--- config.mk ---
export PLATFORM = ihp-sg13g2
export DESIGN_NAME = zsy_bcd_cnt_disp
export DESIGN_NICKNAME = d
export VERILOG_FILES = /design/src/rtl/zsy_bcd_cnt_disp.sv
export SDC_FILE = /design/constraint.sdc
export NUM_CORES = 1
export LEC_CHECK = 0
export BUFFER_PORTS_ARGS = -buffer_cell sg13g2_buf_4
export CORE_UTILIZATION = 45
export DETAILED_ROUTE_END_ITERATION = 16
export GPL_TIMING_DRIVEN = 0
export PLACE_DENSITY = 0.73
export SYNTH_ARGS = -nofsm -noshare
export SYNTH_HDL_FRONTEND = slang
export SYNTH_SLANG_ARGS = --single-unit
--- constraint.sdc ---
create_clock -name CP -period 1.6 [get_ports CP]
set_input_delay 0.32 -clock CP [delete_from_list [all_inputs] [get_ports CP]]
set_output_delay 0.32 -clock CP [all_outputs]
set_load 0.02 [all_outputs]
--- src/rtl/zsy_bcd_cnt_disp.sv ---
// rtl/zsy_bcd_cnt_disp.sv - multi-digit BCD up/down counter with terminal reload and multiplexed 7-segment display
// Optional leading-zero blanking: define ZSY_BCD_LZB_EN.
module zsy_bcd_cnt_disp #(
    parameter int DIGITS = 2,
    parameter int SCAN_W = 4
) (
    input  logic                  CP,
    input  logic                  MRN,
    input  logic                  EN,
    input  logic                  UP,
    input  logic                  LD,
    input  logic [4*DIGITS-1:0]   Dn,
    input  logic [4*DIGITS-1:0]   DataB,
    output logic [4*DIGITS-1:0]   Q,
    output logic                  TC,
    output logic [7:0]            Seg,
    output logic [DIGITS-1:0]     Dig
);

    localparam int W     = 4 * DIGITS;
    localparam int IDX_W = (DIGITS > 1) ? $clog2(DIGITS) : 1;

    logic [W-1:0]       q_inc;
    logic [W-1:0]       q_dec;
    logic [W-1:0]       q_next;
    logic               tc_next;
    logic               carry;
    logic               borrow;
    logic [3:0]         inc_digit;
    logic [3:0]         dec_digit;

    logic [SCAN_W-1:0]  pre;
    logic [IDX_W-1:0]   idx;
    logic [3:0]         cur_digit;
    logic [DIGITS-1:0]  upper_zero;
    logic               zero_acc;
    logic               blank;

    function automatic logic [6:0] seg7(input logic [3:0] v);
        case (v)
            4'd0:    seg7 = 7'h3F;
            4'd1:    seg7 = 7'h06;
            4'd2:    seg7 = 7'h5B;
            4'd3:    seg7 = 7'h4F;
            4'd4:    seg7 = 7'h66;
            4'd5:    seg7 = 7'h6D;
            4'd6:    seg7 = 7'h7D;
            4'd7:    seg7 = 7'h07;
            4'd8:    seg7 = 7'h7F;
            4'd9:    seg7 = 7'h6F;
            default: seg7 = 7'h00;
        endcase
    endfunction

    // Ripple carry: digits >= 9 (including A..F) roll to 0 and pass the carry on.
    always_comb begin
        q_inc     = Q;
        carry     = 1'b1;
        inc_digit = 4'd0;
        for (int i = 0; i < DIGITS; i++) begin
            inc_digit = Q[i*4 +: 4];
            if (carry) begin
                if (inc_digit >= 4'd9) begin
                    q_inc[i*4 +: 4] = 4'd0;
                end else begin
                    q_inc[i*4 +: 4] = inc_digit + 4'd1;
                    carry           = 1'b0;
                end
            end
        end
    end

    // Ripple borrow: 0 rolls to 9 with borrow, A..F snaps to 9 and absorbs it.
    always_comb begin
        q_dec     = Q;
        borrow    = 1'b1;
        dec_digit = 4'd0;
        for (int i = 0; i < DIGITS; i++) begin
            dec_digit = Q[i*4 +: 4];
            if (borrow) begin
                if (dec_digit == 4'd0) begin
                    q_dec[i*4 +: 4] = 4'd9;
                end else if (dec_digit > 4'd9) begin
                    q_dec[i*4 +: 4] = 4'd9;
                    borrow          = 1'b0;
                end else begin
                    q_dec[i*4 +: 4] = dec_digit - 4'd1;
                    borrow          = 1'b0;
                end
            end
        end
    end

    always_comb begin
        q_next  = Q;
        tc_next = 1'b0;
        if (LD) begin
            q_next = Dn;
        end else if (EN) begin
            if (Q == DataB) begin
                q_next  = Dn;
                tc_next = 1'b1;
            end else if (UP) begin
                q_next = q_inc;
            end else begin
                q_next = q_dec;
            end
        end
    end

    always_ff @(posedge CP or negedge MRN) begin
        if (!MRN) begin
            Q  <= '0;
            TC <= 1'b0;
        end else begin
            Q  <= q_next;
            TC <= tc_next;
        end
    end

    always_ff @(posedge CP or negedge MRN) begin
        if (!MRN) begin
            pre <= '0;
            idx <= '0;
        end else begin
            pre <= pre + SCAN_W'(1);
            if (pre == {SCAN_W{1'b1}}) begin
                idx <= (idx == IDX_W'(DIGITS - 1)) ? '0 : idx + IDX_W'(1);
            end
        end
    end

    // upper_zero[k] is set when digit k and all more-significant digits are zero.
    always_comb begin
        cur_digit  = 4'd0;
        upper_zero = '0;
        zero_acc   = 1'b1;
        blank      = 1'b0;
        for (int i = DIGITS - 1; i >= 0; i--) begin
            zero_acc      = zero_acc & (Q[i*4 +: 4] == 4'd0);
            upper_zero[i] = zero_acc;
        end
        for (int i = 0; i < DIGITS; i++) begin
            if (idx == IDX_W'(i)) begin
                cur_digit = Q[i*4 +: 4];
`ifdef ZSY_BCD_LZB_EN
                if (i != 0) begin
                    blank = upper_zero[i];
                end
`endif
            end
        end
    end

    always_ff @(posedge CP or negedge MRN) begin
        if (!MRN) begin
            Seg <= 8'h00;
            Dig <= '0;
        end else begin
            Dig <= DIGITS'(1) << idx;
            Seg <= {1'b0, blank ? 7'h00 : seg7(cur_digit)};
        end
    end

endmodule

# Word-level counts from Yosys, hierarchy flattened
# Memories as Yosys holds them, arrays and structs flattened. A register that Yosys moved wholly into a read port is not among the register bits.
# Index checks and enable logic that the tools add are counted.
[word_totals]
regBits = 16
mem_bits_ro = 112
inputBits = 21
output_inout_bits = 19
word_cells = 46
n_memories = 1
[op_classes]
addsub = 6
order_cmp = 4
n_eq_ne = 3
n_shift = 1
mux = 19
n_reduce_logical = 6
[mem_list]
columns = ["memory", "words", "word_bits", "rd", "rd_clocked_by_memory_dff", "wr", "line_no", "source"]
rows = [
  ["(no name shown)", 16, 7, 1, 1, 0, "40", "case (v)"],
]
[ops]
columns = ["op", "count"]
rows = [
  ["4-bit 2-to-1 mux", 9],
  ["8-bit 2-to-1 mux", 4],
  ["4-bit by 1-bit adder with 4-bit output, second input constant", 3],
  ["8-bit equality test", 1],
  ["4-bit >= comparator, second input constant", 2],
  ["4-bit greater-than comparator, second input constant", 2],
  ["4-bit logical NOT", 2],
  ["4-bit by 1-bit subtractor with 4-bit output, second input constant", 2],
  ["1-bit 2-to-1 mux", 6],
  ["4-bit equality test, second input constant", 1],
  ["4-bit by 1-bit inequality test with 1-bit output, second input constant", 1],
  ["4-bit nonzero test", 1],
  ["3-bit AND reduction", 1],
  ["2-bit nonzero test", 1],
  ["1-bit by 1-bit << shifter with 2-bit output, first input constant", 1],
  ["1-bit adder, second input constant", 1],
  ["1-bit logical NOT", 1],
]

# Depth between registers and ports, before layout
# Gate-level depths: netlist (run 1).
[depth]
ltp_word = 8
depth_mapped = 7
depth_no_buf = 6

# Worst setup path after synthesis (run 1)
# Ideal clock, no wire load.
[synth_path]
kind = "reg2reg"
start = "register Q[3]"
end = "register Q[4]"
setup_ns = 0.138
arrival_ns = 1.029
t_required_ns = 1.462
path_slack_ns = 0.432
path_stages_with_launch = 7
n_path_buf = 1
path_cell_list = "dfrbpq_1 > buf_16 > xor2_1 > nor4_2 > a21o_2 > o21ai_1 > a221oi_1"
[synth_via]
elab_chain_len = 4
[synth_rtl]
columns = ["element", "line_no", "source"]
rows = [
  ["start: declaration", "14", "output logic [4*DIGITS-1:0] Q,"],
  ["start signal: assignment", "116", "Q <= q_next;"],
  ["4-bit >= comparator (tied with other cells)", "63", "if (inc_digit >= 4'd9) begin"],
  ["1-bit 2-to-1 mux (tied with other cells)", "63", ""],
  ["4-bit by 1-bit inequality test with 1-bit output (no source line) (tied with other cells)", "n/a", ""],
  ["3-bit AND reduction (no source line) / 8-bit 2-to-1 mux (equally long branches)", "n/a", ""],
]
# Several ways; a longest one is shown, not always the timed one. The select of a mux whose other input is x is not followed.
# A chain may end at the register's enable or synchronous reset.

# Worst setup path after layout (run 1)
# Same ends and word-level chain as after synthesis.

==> flow_summary.json, run 1 <==
{
  "status": "finished clean",
  "gp_congestion": 0.495,
  "setup_viol": 0,
  "grt_max_degree": 9,
  "cellLeakagePower_nw": 170,
  "track_usage_pct": 5.95,
  "yosys_warnings": 1,
  "vias": 1278,
  "synth_area_sq_um": 2740,
  "crit_family": "compound AO/OA/AOI/OAI gates",
  "rsz0062_at_grt": "no",
  "worst_path_largest_cell_delay_ps": 230,
  "hold_start": "LD",
  "min_path_type": "in2reg",
  "port_buffers": 38,
  "die_w_um": 113,
  "worstPathArrival_ps": 1470,
  "detail-route-antenna-nets": 0,
  "worstSkewPairLatency_ps": 190,
  "fin_crit_ps": 1430,
  "wl_metal4_um": 91,
  "drv_fanout": 0,
  "crit_buf_inv": 2,
  "ys_seq_area_share_pct": 41.2,
  "routed_wl_um": 5080,
  "drv_cap": 0,
  "drc_errors": 0,
  "root_buffer": "buf_4",
  "cts.sinks": 23,
  "dp_hpwl_um": 4270,
  "drive_above_1_share_pct": 24.6,
  "grt_pass1_wl_um": 8360,
  "metal2_length_um": 3090,
  "worstPathRequired_ps": 1640,
  "dr.pass1.iters": 4,
  "antenna_found_initial": 0,
  "min_path_cells": 2,
  "synth_nets": 189,
  "drt_iter0_markers": 92,
  "clockBufferDepth": 2,
  "worst-slew-pin-transition_ps": 230,
  "metal3_length_um": 1900,
  "r2r_cells": 7,
  "cts_tree": "done",
  "path_cells": "buf_16, buf_1, xor2_1, nor4_2, a21o_2, o21ai_1, a221oi_1",
  "finalHoldViolations": 0,
  "nWellTaps": 0,
  "netlist-cell-type-count": 29,
  "holdBufCountCts": 0,
  "grt_pass1_vias": 1279,
  "fin_setup_tns_ps": 0,
  "start_kind": "flop",
  "ys_seq_elements": 23,
  "areaGrowthSynthToFinish_pct": 26.2,
  "avgSynthCellArea_sq_um": 16.3,
  "htree_levels": 2,
  "hold-path-endpoint": "TC$_DFF_PN0_",
  "post-route-period-util_pct": 89.2,
  "fmax_mhz": 700,
  "synth.area.top_cells": "dfrbpq_1 41%, mux2_1 6.6%, xor2_1 4.8%",
  "crit_path_top_delay_cell": "dfrbpq_1",
  "fin_hold_ws_ps": 269,
  "cp_max_fo": 8,
  "numCtsBuffers": 5,
  "regToRegEndpoint": "Q[4]$_DFFE_PN0P_",
  "antenna_cells": 0,
  "pre_cts_ws_ps": 177,
  "syn-instance-count": 168,
  "pin_count": 40,
  "rrSetupSlack_ps": 170,
  "fin_ws_ps": 172,
  "synth_top_area_share_pct": 41.2,
  "num_rows": 20,
  "ir_drop_uv": 8300,
  "slew_viol_final": 0,
  "die_area_sq_um": 12800,
  "initial_core_util_pct": 46.9,
  "slew_headroom_pct": 90.8,
  "clock_skew_ps": 5.98,
  "clk_pin_slew_ps": 50,
  "powerDensity_nw_per_um2": 525,
  "post_cts_resized": 0,
  "core-area_sq_um": 5840,
  "num-nets-final": 246,
  "cts_setup_buffers": 0,
  "die_h_um": 113,
  "r2r-start": "Q[3]$_DFFE_PN0P_",
  "worst_setup_path_end_kind": "flop",
  "crit_type": "reg2reg",
  "grt_overflow_total": 0,
  "routedWlPerCell_um": 22.7,
  "viasPerCell": 5.71,
  "yosys.area.top_type": "dfrbpq_1"
}
-- logic make-up (layout without fill, tap and decap cells) --
group | Yosys count | count (layout) | synth area share [%]
buffers and inverters | 17 | 73 | 8.09
other | 1 | 1 | 0.265
xor gates and xnor gates | 16 | 16 | 8.48
and+or+nand+nor | 59 | 59 | 19.3
AOI/OAI and AO/OA | 42 | 42 | 16.1
DFF | 23 | 23 | 41.2
muxes | 10 | 10 | 6.63
-- synthesized netlist by cell type --
cell type / instances
xnor2_1: 7
buf_8: 3
nor2b_1: 4
buf_1: 4
a21oi_1: 13
tielo: 1
nor3_1: 3
nand3_1: 6
a221oi_1: 2
buf_4: 3
xor2_1: 9
nor2_1: 10
a22oi_1: 6
a21o_1: 6
a21o_2: 1
a21oi_2: 2
nand4_1: 1
mux2_1: 10
buf_16: 1
nand3b_1: 3
inv_1: 6
and2_1: 4
nand2_1: 17
nand2b_1: 2
or3_1: 1
or2_1: 6
o21ai_1: 12
nor4_2: 2
dfrbpq_1: 23
-- worst register-to-register path, stage by stage, from the launching register on --
cell,delay (ps)
dfrbpq_1,230
buf_16,100
buf_1,160
xor2_1,120
nor4_2,210
a21o_2,160
o21ai_1,110
a221oi_1,190
-- sequential cells by signal, summed over array words and instances, names as in the netlist --
name  cells
Dig       2
Seg       7
pre       4
TC        1
Q         8
idx       1
-- placed cells by master, fill, tap and decap left out, drive strengths merged --
cell,netlist,final
buf,11,66
dfrbpq,23,23
nand2,17,17
a21oi,15,15
o21ai,12,12
mux2,10,10
nor2,10,10
xor2,9,9
inv,6,7
xnor2,7,7
a21o,7,7
or2,6,6
a22oi,6,6
nand3,6,6
and2,4,4
nor2b,4,4
nor3,3,3
nand3b,3,3
a221oi,2,2
nor4,2,2
nand2b,2,2
nand4,1,1
or3,1,1
tielo,1,1
-- layout make-up --
cell class | instances | area (sq um)
Fill cell | 333 | 2390
Multi-Input combinational cell | 127 | 1380
Sequential cell | 23 | 1130
Timing Repair Buffer | 50 | 639
Buffer | 11 | 189
Clock buffer | 5 | 72.6
Inverter | 6 | 32.7
Tie cell | 1 | 7.26
Clock inverter | 1 | 5.44
-- how the worst max path moves through the flow --
stage | cells after the start | start | endpoint
after floorplan | 6 | Q[3]$_DFFE_PN0P_ | Q[4]$_DFFE_PN0P_
after global placement | 7 | UP | Q[7]$_DFFE_PN0P_
after detailed placement | 7 | Q[3]$_DFFE_PN0P_ | Q[4]$_DFFE_PN0P_
after CTS | 7 | Q[3]$_DFFE_PN0P_ | Q[4]$_DFFE_PN0P_
after global routing | 7 | Q[3]$_DFFE_PN0P_ | Q[4]$_DFFE_PN0P_
final | 7 | Q[3]$_DFFE_PN0P_ | Q[4]$_DFFE_PN0P_
-- per-stage QoR --
| stage | utilization [%] | power, mW | std cells | cell area (sq um) |
|---|---|---|---|---|
| after global placement | 56.3 | 1.56 | 206 | 3290 |
| after floorplan | - | 1.35 | 168 | 2740 |
| after global routing | 59.1 | 1.91 | 224 | 3450 |
| after CTS | 59.1 | 1.83 | 224 | 3450 |
| after detailed placement | 57.8 | 1.59 | 218 | 3380 |
| final | 59.1 | 1.81 | 224 | 3450 |
-- layer usage --
layer	vias up	global-route usage, %	part of all wire (%)
Metal3	26	7.74	37
Metal2	548	17.3	61
Metal1	704	-	-
Metal4	0	0	1.8
Metal5	-	0	0
-- where the power goes --
| part | switching, mW | internal [mW] |
|---|---|---|
| clock network | 0.116 | 0.117 |
| logic | 0.316 | 0.340 |
| registers | 0.0378 | 0.885 |
Note: power is estimated with default switching activity, not from simulation.
==> inputs of run 2 (changes only) <==
Settings changed: CORE_UTILIZATION 45 to 54, PLACE_DENSITY 0.73 to 0.85.
==> flow_summary.json, run 2 (synthesis gave the netlist of run 1 again) <==
{
  "status": "finished clean",
  "routedWlPerCell_um": 23.2,
  "track_usage_pct": 6.99,
  "wl_metal4_um": 152,
  "fin_hold_ws_ps": 273,
  "ir_drop_uv": 2070,
  "final_cell_mix": "46 x buf_4, 23 x dfrbpq_1, 17 x nand2_1",
  "drv_fanout": 0,
  "num-nets-final": 246,
  "seq_area_sq_um": 1130,
  "core-area_sq_um": 4800,
  "instances_no_fill": 224,
  "die_h_um": 106,
  "rsz0062_at_grt": "no",
  "crit_family": "compound AO/OA/AOI/OAI gates",
  "initial_core_util_pct": 57.0,
  "regToRegEndpoint": "Q[4]$_DFFE_PN0P_",
  "cellLeakagePower_nw": 111,
  "nFillCells": 220,
  "clk_pin_slew_ps": 50,
  "fin_crit_ps": 1420,
  "metal3_length_um": 2050,
  "dr.pass1.iters": 4,
  "stdcell_area_sq_um": 3450,
  "post-route-period-util_pct": 88.7,
  "crit_type": "reg2reg",
  "grt_pass1_vias": 1359,
  "slew_viol_final": 0,
  "worst_setup_path_end_kind": "flop",
  "drv_cap": 0,
  "grt_pass1_wl_um": 8600,
  "fin_setup_tns_ps": 0,
  "gp_congestion": 0.530,
  "min_path_type": "in2reg",
  "drive_above_1_share_pct": 24.6,
  "metal2_length_um": 2990,
  "port_buffers": 38,
  "die_w_um": 106,
  "cts_tree": "done",
  "final_common_cell": "buf_4",
  "worstPathArrival_ps": 1470,
  "clockBufferDepth": 2,
  "drt_iter0_markers": 128,
  "fmax_mhz": 705,
  "nWellTaps": 0,
  "grt_overflow_total": 0,
  "grt_max_degree": 9,
  "r2r_cells": 7,
  "numCtsBuffers": 5,
  "antenna_cells": 0,
  "clock_skew_ps": 5.18,
  "path_cells": "buf_16, buf_1, xor2_1, nor4_2, a21o_2, o21ai_1, a221oi_1",
  "vias": 1347,
  "holdBufCountCts": 0,
  "setup_viol": 0,
  "antenna_found_initial": 0,
  "detail-route-antenna-nets": 0,
  "r2r-start": "Q[3]$_DFFE_PN0P_",
  "htree_levels": 2,
  "crit_path_top_delay_cell": "dfrbpq_1",
  "worst_path_largest_cell_delay_ps": 230,
  "post_cts_resized": 0,
  "multi_input_area_sq_um": 1380,
  "die_area_sq_um": 11300,
  "cts_setup_buffers": 0,
  "top_register": "Q",
  "crit_buf_inv": 2,
  "dp_hpwl_um": 4280,
  "worstPathRequired_ps": 1650,
  "slew_headroom_pct": 90.6,
  "routed_wl_um": 5190,
  "placed_cells": 218,
  "cp_max_fo": 8,
  "drc_errors": 0,
  "pin_count": 40,
  "cts.sinks": 23,
  "num_rows": 18,
  "viasPerCell": 6.01,
  "start_kind": "flop",
  "min_path_cells": 2,
  "hold-path-endpoint": "TC$_DFF_PN0_",
  "power_mw": 1.82,
  "largest_reg_flops": 8,
  "root_buffer": "buf_4",
  "worst-slew-pin-transition_ps": 236,
  "finalHoldViolations": 0,
  "powerDensity_nw_per_um2": 527,
  "hold_start": "LD",
  "dpl-instance-area_sq_um": 3380,
  "worstSkewPairLatency_ps": 190,
  "rrSetupSlack_ps": 180,
  "areaGrowthSynthToFinish_pct": 26.2,
  "top_regs": "Q x8, Seg x7, pre x4"
}
[run 2: cell counts in the layout (fill, tap and decap cells not counted)]
Identical to the previous run, type by type.
[run 2: routing by layer]
metal / part of all wire [%] / global-route usage (%)
Metal2: 58 / 20.2
Metal3: 40 / 8.90
Metal4: 2.9 / 0.349
Metal5: 0 / 0
[run 2: where the power goes]
part / internal (mW) / switching, mW
sequential: 0.885 / 0.0375
combinational: 0.340 / 0.323
clock: 0.117 / 0.118
total: 1.34 / 0.478
[run 2: how the worst max path moves through the flow]
stage	startpoint	end	slack [ps]	cells after the start
after CTS	Q[3]$_DFFE_PN0P_	Q[4]$_DFFE_PN0P_	180	7
after global placement	UP	Q[7]$_DFFE_PN0P_	300	7
after global routing	Q[6]$_DFFE_PN0P_	Q[4]$_DFFE_PN0P_	40	7
final	Q[3]$_DFFE_PN0P_	Q[4]$_DFFE_PN0P_	180	7
after detailed placement	UP	Q[5]$_DFFE_PN0P_	180	8
after floorplan	Q[3]$_DFFE_PN0P_	Q[4]$_DFFE_PN0P_	430	6
[run 2: metrics by stage]
step,utilization [%],worst slack (ps)
6_report,72.0,181
5_1_grt,72.0,43.3
4_1_cts,72.0,176
3_5_place_dp,70.3,184
3_3_place_gp,68.5,298
2_1_floorplan,-,432
[run 2: cell type report]
class | instances | area share (%)
timing repair buffer | 50 | 18.5
tie | 1 | 0.210
buffer | 11 | 5.46
clock inverter | 1 | 0.158
multi-input combinational | 127 | 40.0
clock buffer | 5 | 2.10
inverter | 6 | 0.945
sequential | 23 | 32.6
[run 2: worst register-to-register path, stage delays in order, from the launching register on]
cell and delay (ps):
dfrbpq_1 230, buf_16 100, buf_1 160, xor2_1 120, nor4_2 210, a21o_2 160, o21ai_1 110, a221oi_1 180
==> inputs of run 3 (changes only) <==
Settings changed: BUFFER_PORTS_ARGS -buffer_cell sg13g2_buf_4 to unset, CORE_UTILIZATION 54 to 60, DONT_BUFFER_PORTS set to 1, PLACE_DENSITY 0.85 to 0.82.
==> flow_summary.json, run 3 (synthesis gave the netlist of run 1 again) <==
{
  "grt_max_degree": 24,
  "dpl-instance-area_sq_um": 2800,
  "seq_area_sq_um": 1130,
  "routedWlPerCell_um": 25.3,
  "antenna_found_initial": 0,
  "power_mw": 1.62,
  "drv_cap": 0,
  "multi_input_area_sq_um": 1380,
  "metal3_length_um": 1930,
  "cts.sinks": 23,
  "htree_levels": 2,
  "cp_max_fo": 8,
  "worstPathArrival_ps": 1620,
  "fin_crit_ps": 1530,
  "cellLeakagePower_nw": 106,
  "r2r_cells": 9,
  "start_kind": "flop",
  "stdcell_area_sq_um": 2880,
  "ir_drop_uv": 3380,
  "numCtsBuffers": 5,
  "drv_fanout": 0,
  "gp_congestion": 0.532,
  "grt_pass1_wl_um": 7420,
  "largest_reg_flops": 8,
  "rrSetupSlack_ps": 70,
  "num-nets-final": 207,
  "status": "finished clean",
  "drc_errors": 0,
  "vias": 1171,
  "drt_iter0_markers": 48,
  "routed_wl_um": 4690,
  "wl_metal4_um": 82,
  "grt_overflow_total": 0,
  "drive_above_1_share_pct": 11.4,
  "fin_hold_ws_ps": 187,
  "pin_count": 40,
  "areaGrowthSynthToFinish_pct": 5.24,
  "final_cell_mix": "22 x dfrbpq_1, 17 x nand2_1, 13 x a21oi_1",
  "clk_pin_slew_ps": 60,
  "clock_skew_ps": 6.49,
  "die_w_um": 103,
  "root_buffer": "buf_2",
  "top_regs": "Q x8, Seg x7, pre x4",
  "post-route-period-util_pct": 95.5,
  "metal2_length_um": 2670,
  "core-area_sq_um": 4320,
  "worst-slew-pin-transition_ps": 259,
  "grtUsagemetal3_pct": 9.04,
  "setup_viol": 0,
  "worstSkewPairLatency_ps": 200,
  "powerDensity_nw_per_um2": 562,
  "grt-busiest-layer": "Metal2",
  "min_path_cells": 1,
  "track_usage_pct": 6.38,
  "die_area_sq_um": 10500,
  "worst_setup_path_end_kind": "flop",
  "nFillCells": 214,
  "r2r-start": "Q[0]$_DFFE_PN0P_",
  "die_h_um": 103,
  "cts_tree": "done",
  "antenna_cells": 0,
  "metal4_usage_pct": 0.139,
  "hold_start": "LD",
  "worstPathRequired_ps": 1690,
  "regToRegEndpoint": "Q[3]$_DFFE_PN0P_",
  "grt_pass1_vias": 1150,
  "initial_core_util_pct": 63.4,
  "slew_headroom_pct": 89.7,
  "min_path_type": "in2reg",
  "port_buffers": 0,
  "crit_type": "reg2reg",
  "viasPerCell": 6.33,
  "detail-route-antenna-nets": 0,
  "dp_hpwl_um": 3830,
  "fin_setup_tns_ps": 0,
  "final_common_cell": "dfrbpq_1",
  "fmax_mhz": 654,
  "finalHoldViolations": 0,
  "metal2_usage_pct": 17.5,
  "num_rows": 17,
  "nWellTaps": 0,
  "hold-path-endpoint": "TC$_DFF_PN0_",
  "clockBufferDepth": 2,
  "top_register": "Q",
  "dr.pass1.iters": 4,
  "slew_viol_final": 0
}
run 3: how the worst max path moves through the flow:
stage	startpoint	slack, ps	cells past startpoint	to
after floorplan	Q[3]$_DFFE_PN0P_	430	6	Q[4]$_DFFE_PN0P_
after global placement	Q[3]$_DFFE_PN0P_	330	7	Q[7]$_DFFE_PN0P_
after global routing	Q[0]$_DFFE_PN0P_	-10	9	Q[3]$_DFFE_PN0P_
after CTS	Q[3]$_DFFE_PN0P_	30	8	Q[6]$_DFFE_PN0P_
after detailed placement	Q[3]$_DFFE_PN0P_	50	8	Q[6]$_DFFE_PN0P_
final	Q[0]$_DFFE_PN0P_	70	9	Q[3]$_DFFE_PN0P_
run 3: cell type report:
cell class / count / share of cell area, %
buffer: 11 / 6.55
clock inverter: 1 / 0.189
multi-input combinational: 127 / 48.0
timing repair buffer: 11 / 3.15
inverter: 6 / 1.13
clock buffer: 5 / 1.57
sequential: 23 / 39.2
tie: 1 / 0.252
run 3: per-layer routing:
metal / part of all wire (%) / vias up
Metal5: 0.085 / -
Metal2: 57 / 523
Metal3: 41 / 16
Metal4: 1.7 / 2
Metal1: - / 630
run 3: stage by stage:
step / worst slack, ps / instances / utilization (%)
floorplan: 432 / 168 / -
global placement: 329 / 168 / 63.4
detailed placement: 50.0 / 177 / 64.9
CTS: 27.0 / 183 / 66.1
global route: -13.1 / 185 / 66.7
finish: 71.3 / 185 / 66.7
run 3: where the power goes:
group	switching (mW)	total, mW	internal, mW
sequential	0.0975	0.983	0.885
clock	0.108	0.172	0.0642
combinational	0.230	0.463	0.233
total	0.436	1.62	1.18
run 3: repair_timing:
action / in CTS / in global routing
endpoints found under the hold margin: 0 / 0
setup endpoints to repair: 0 / 8
resized for setup: 0 / 2
hold buffers: 0 / 0
setup buffers: 0 / 2
run 3: worst max-delay path, stage by stage (launching register included):
cell      delay, ps
dfrbpq_1        270
buf_8           110
buf_1           160
xor2_1          140
nor4_2          190
buf_2           130
a21oi_2          60
buf_4           110
mux2_1          130
mux2_1          110
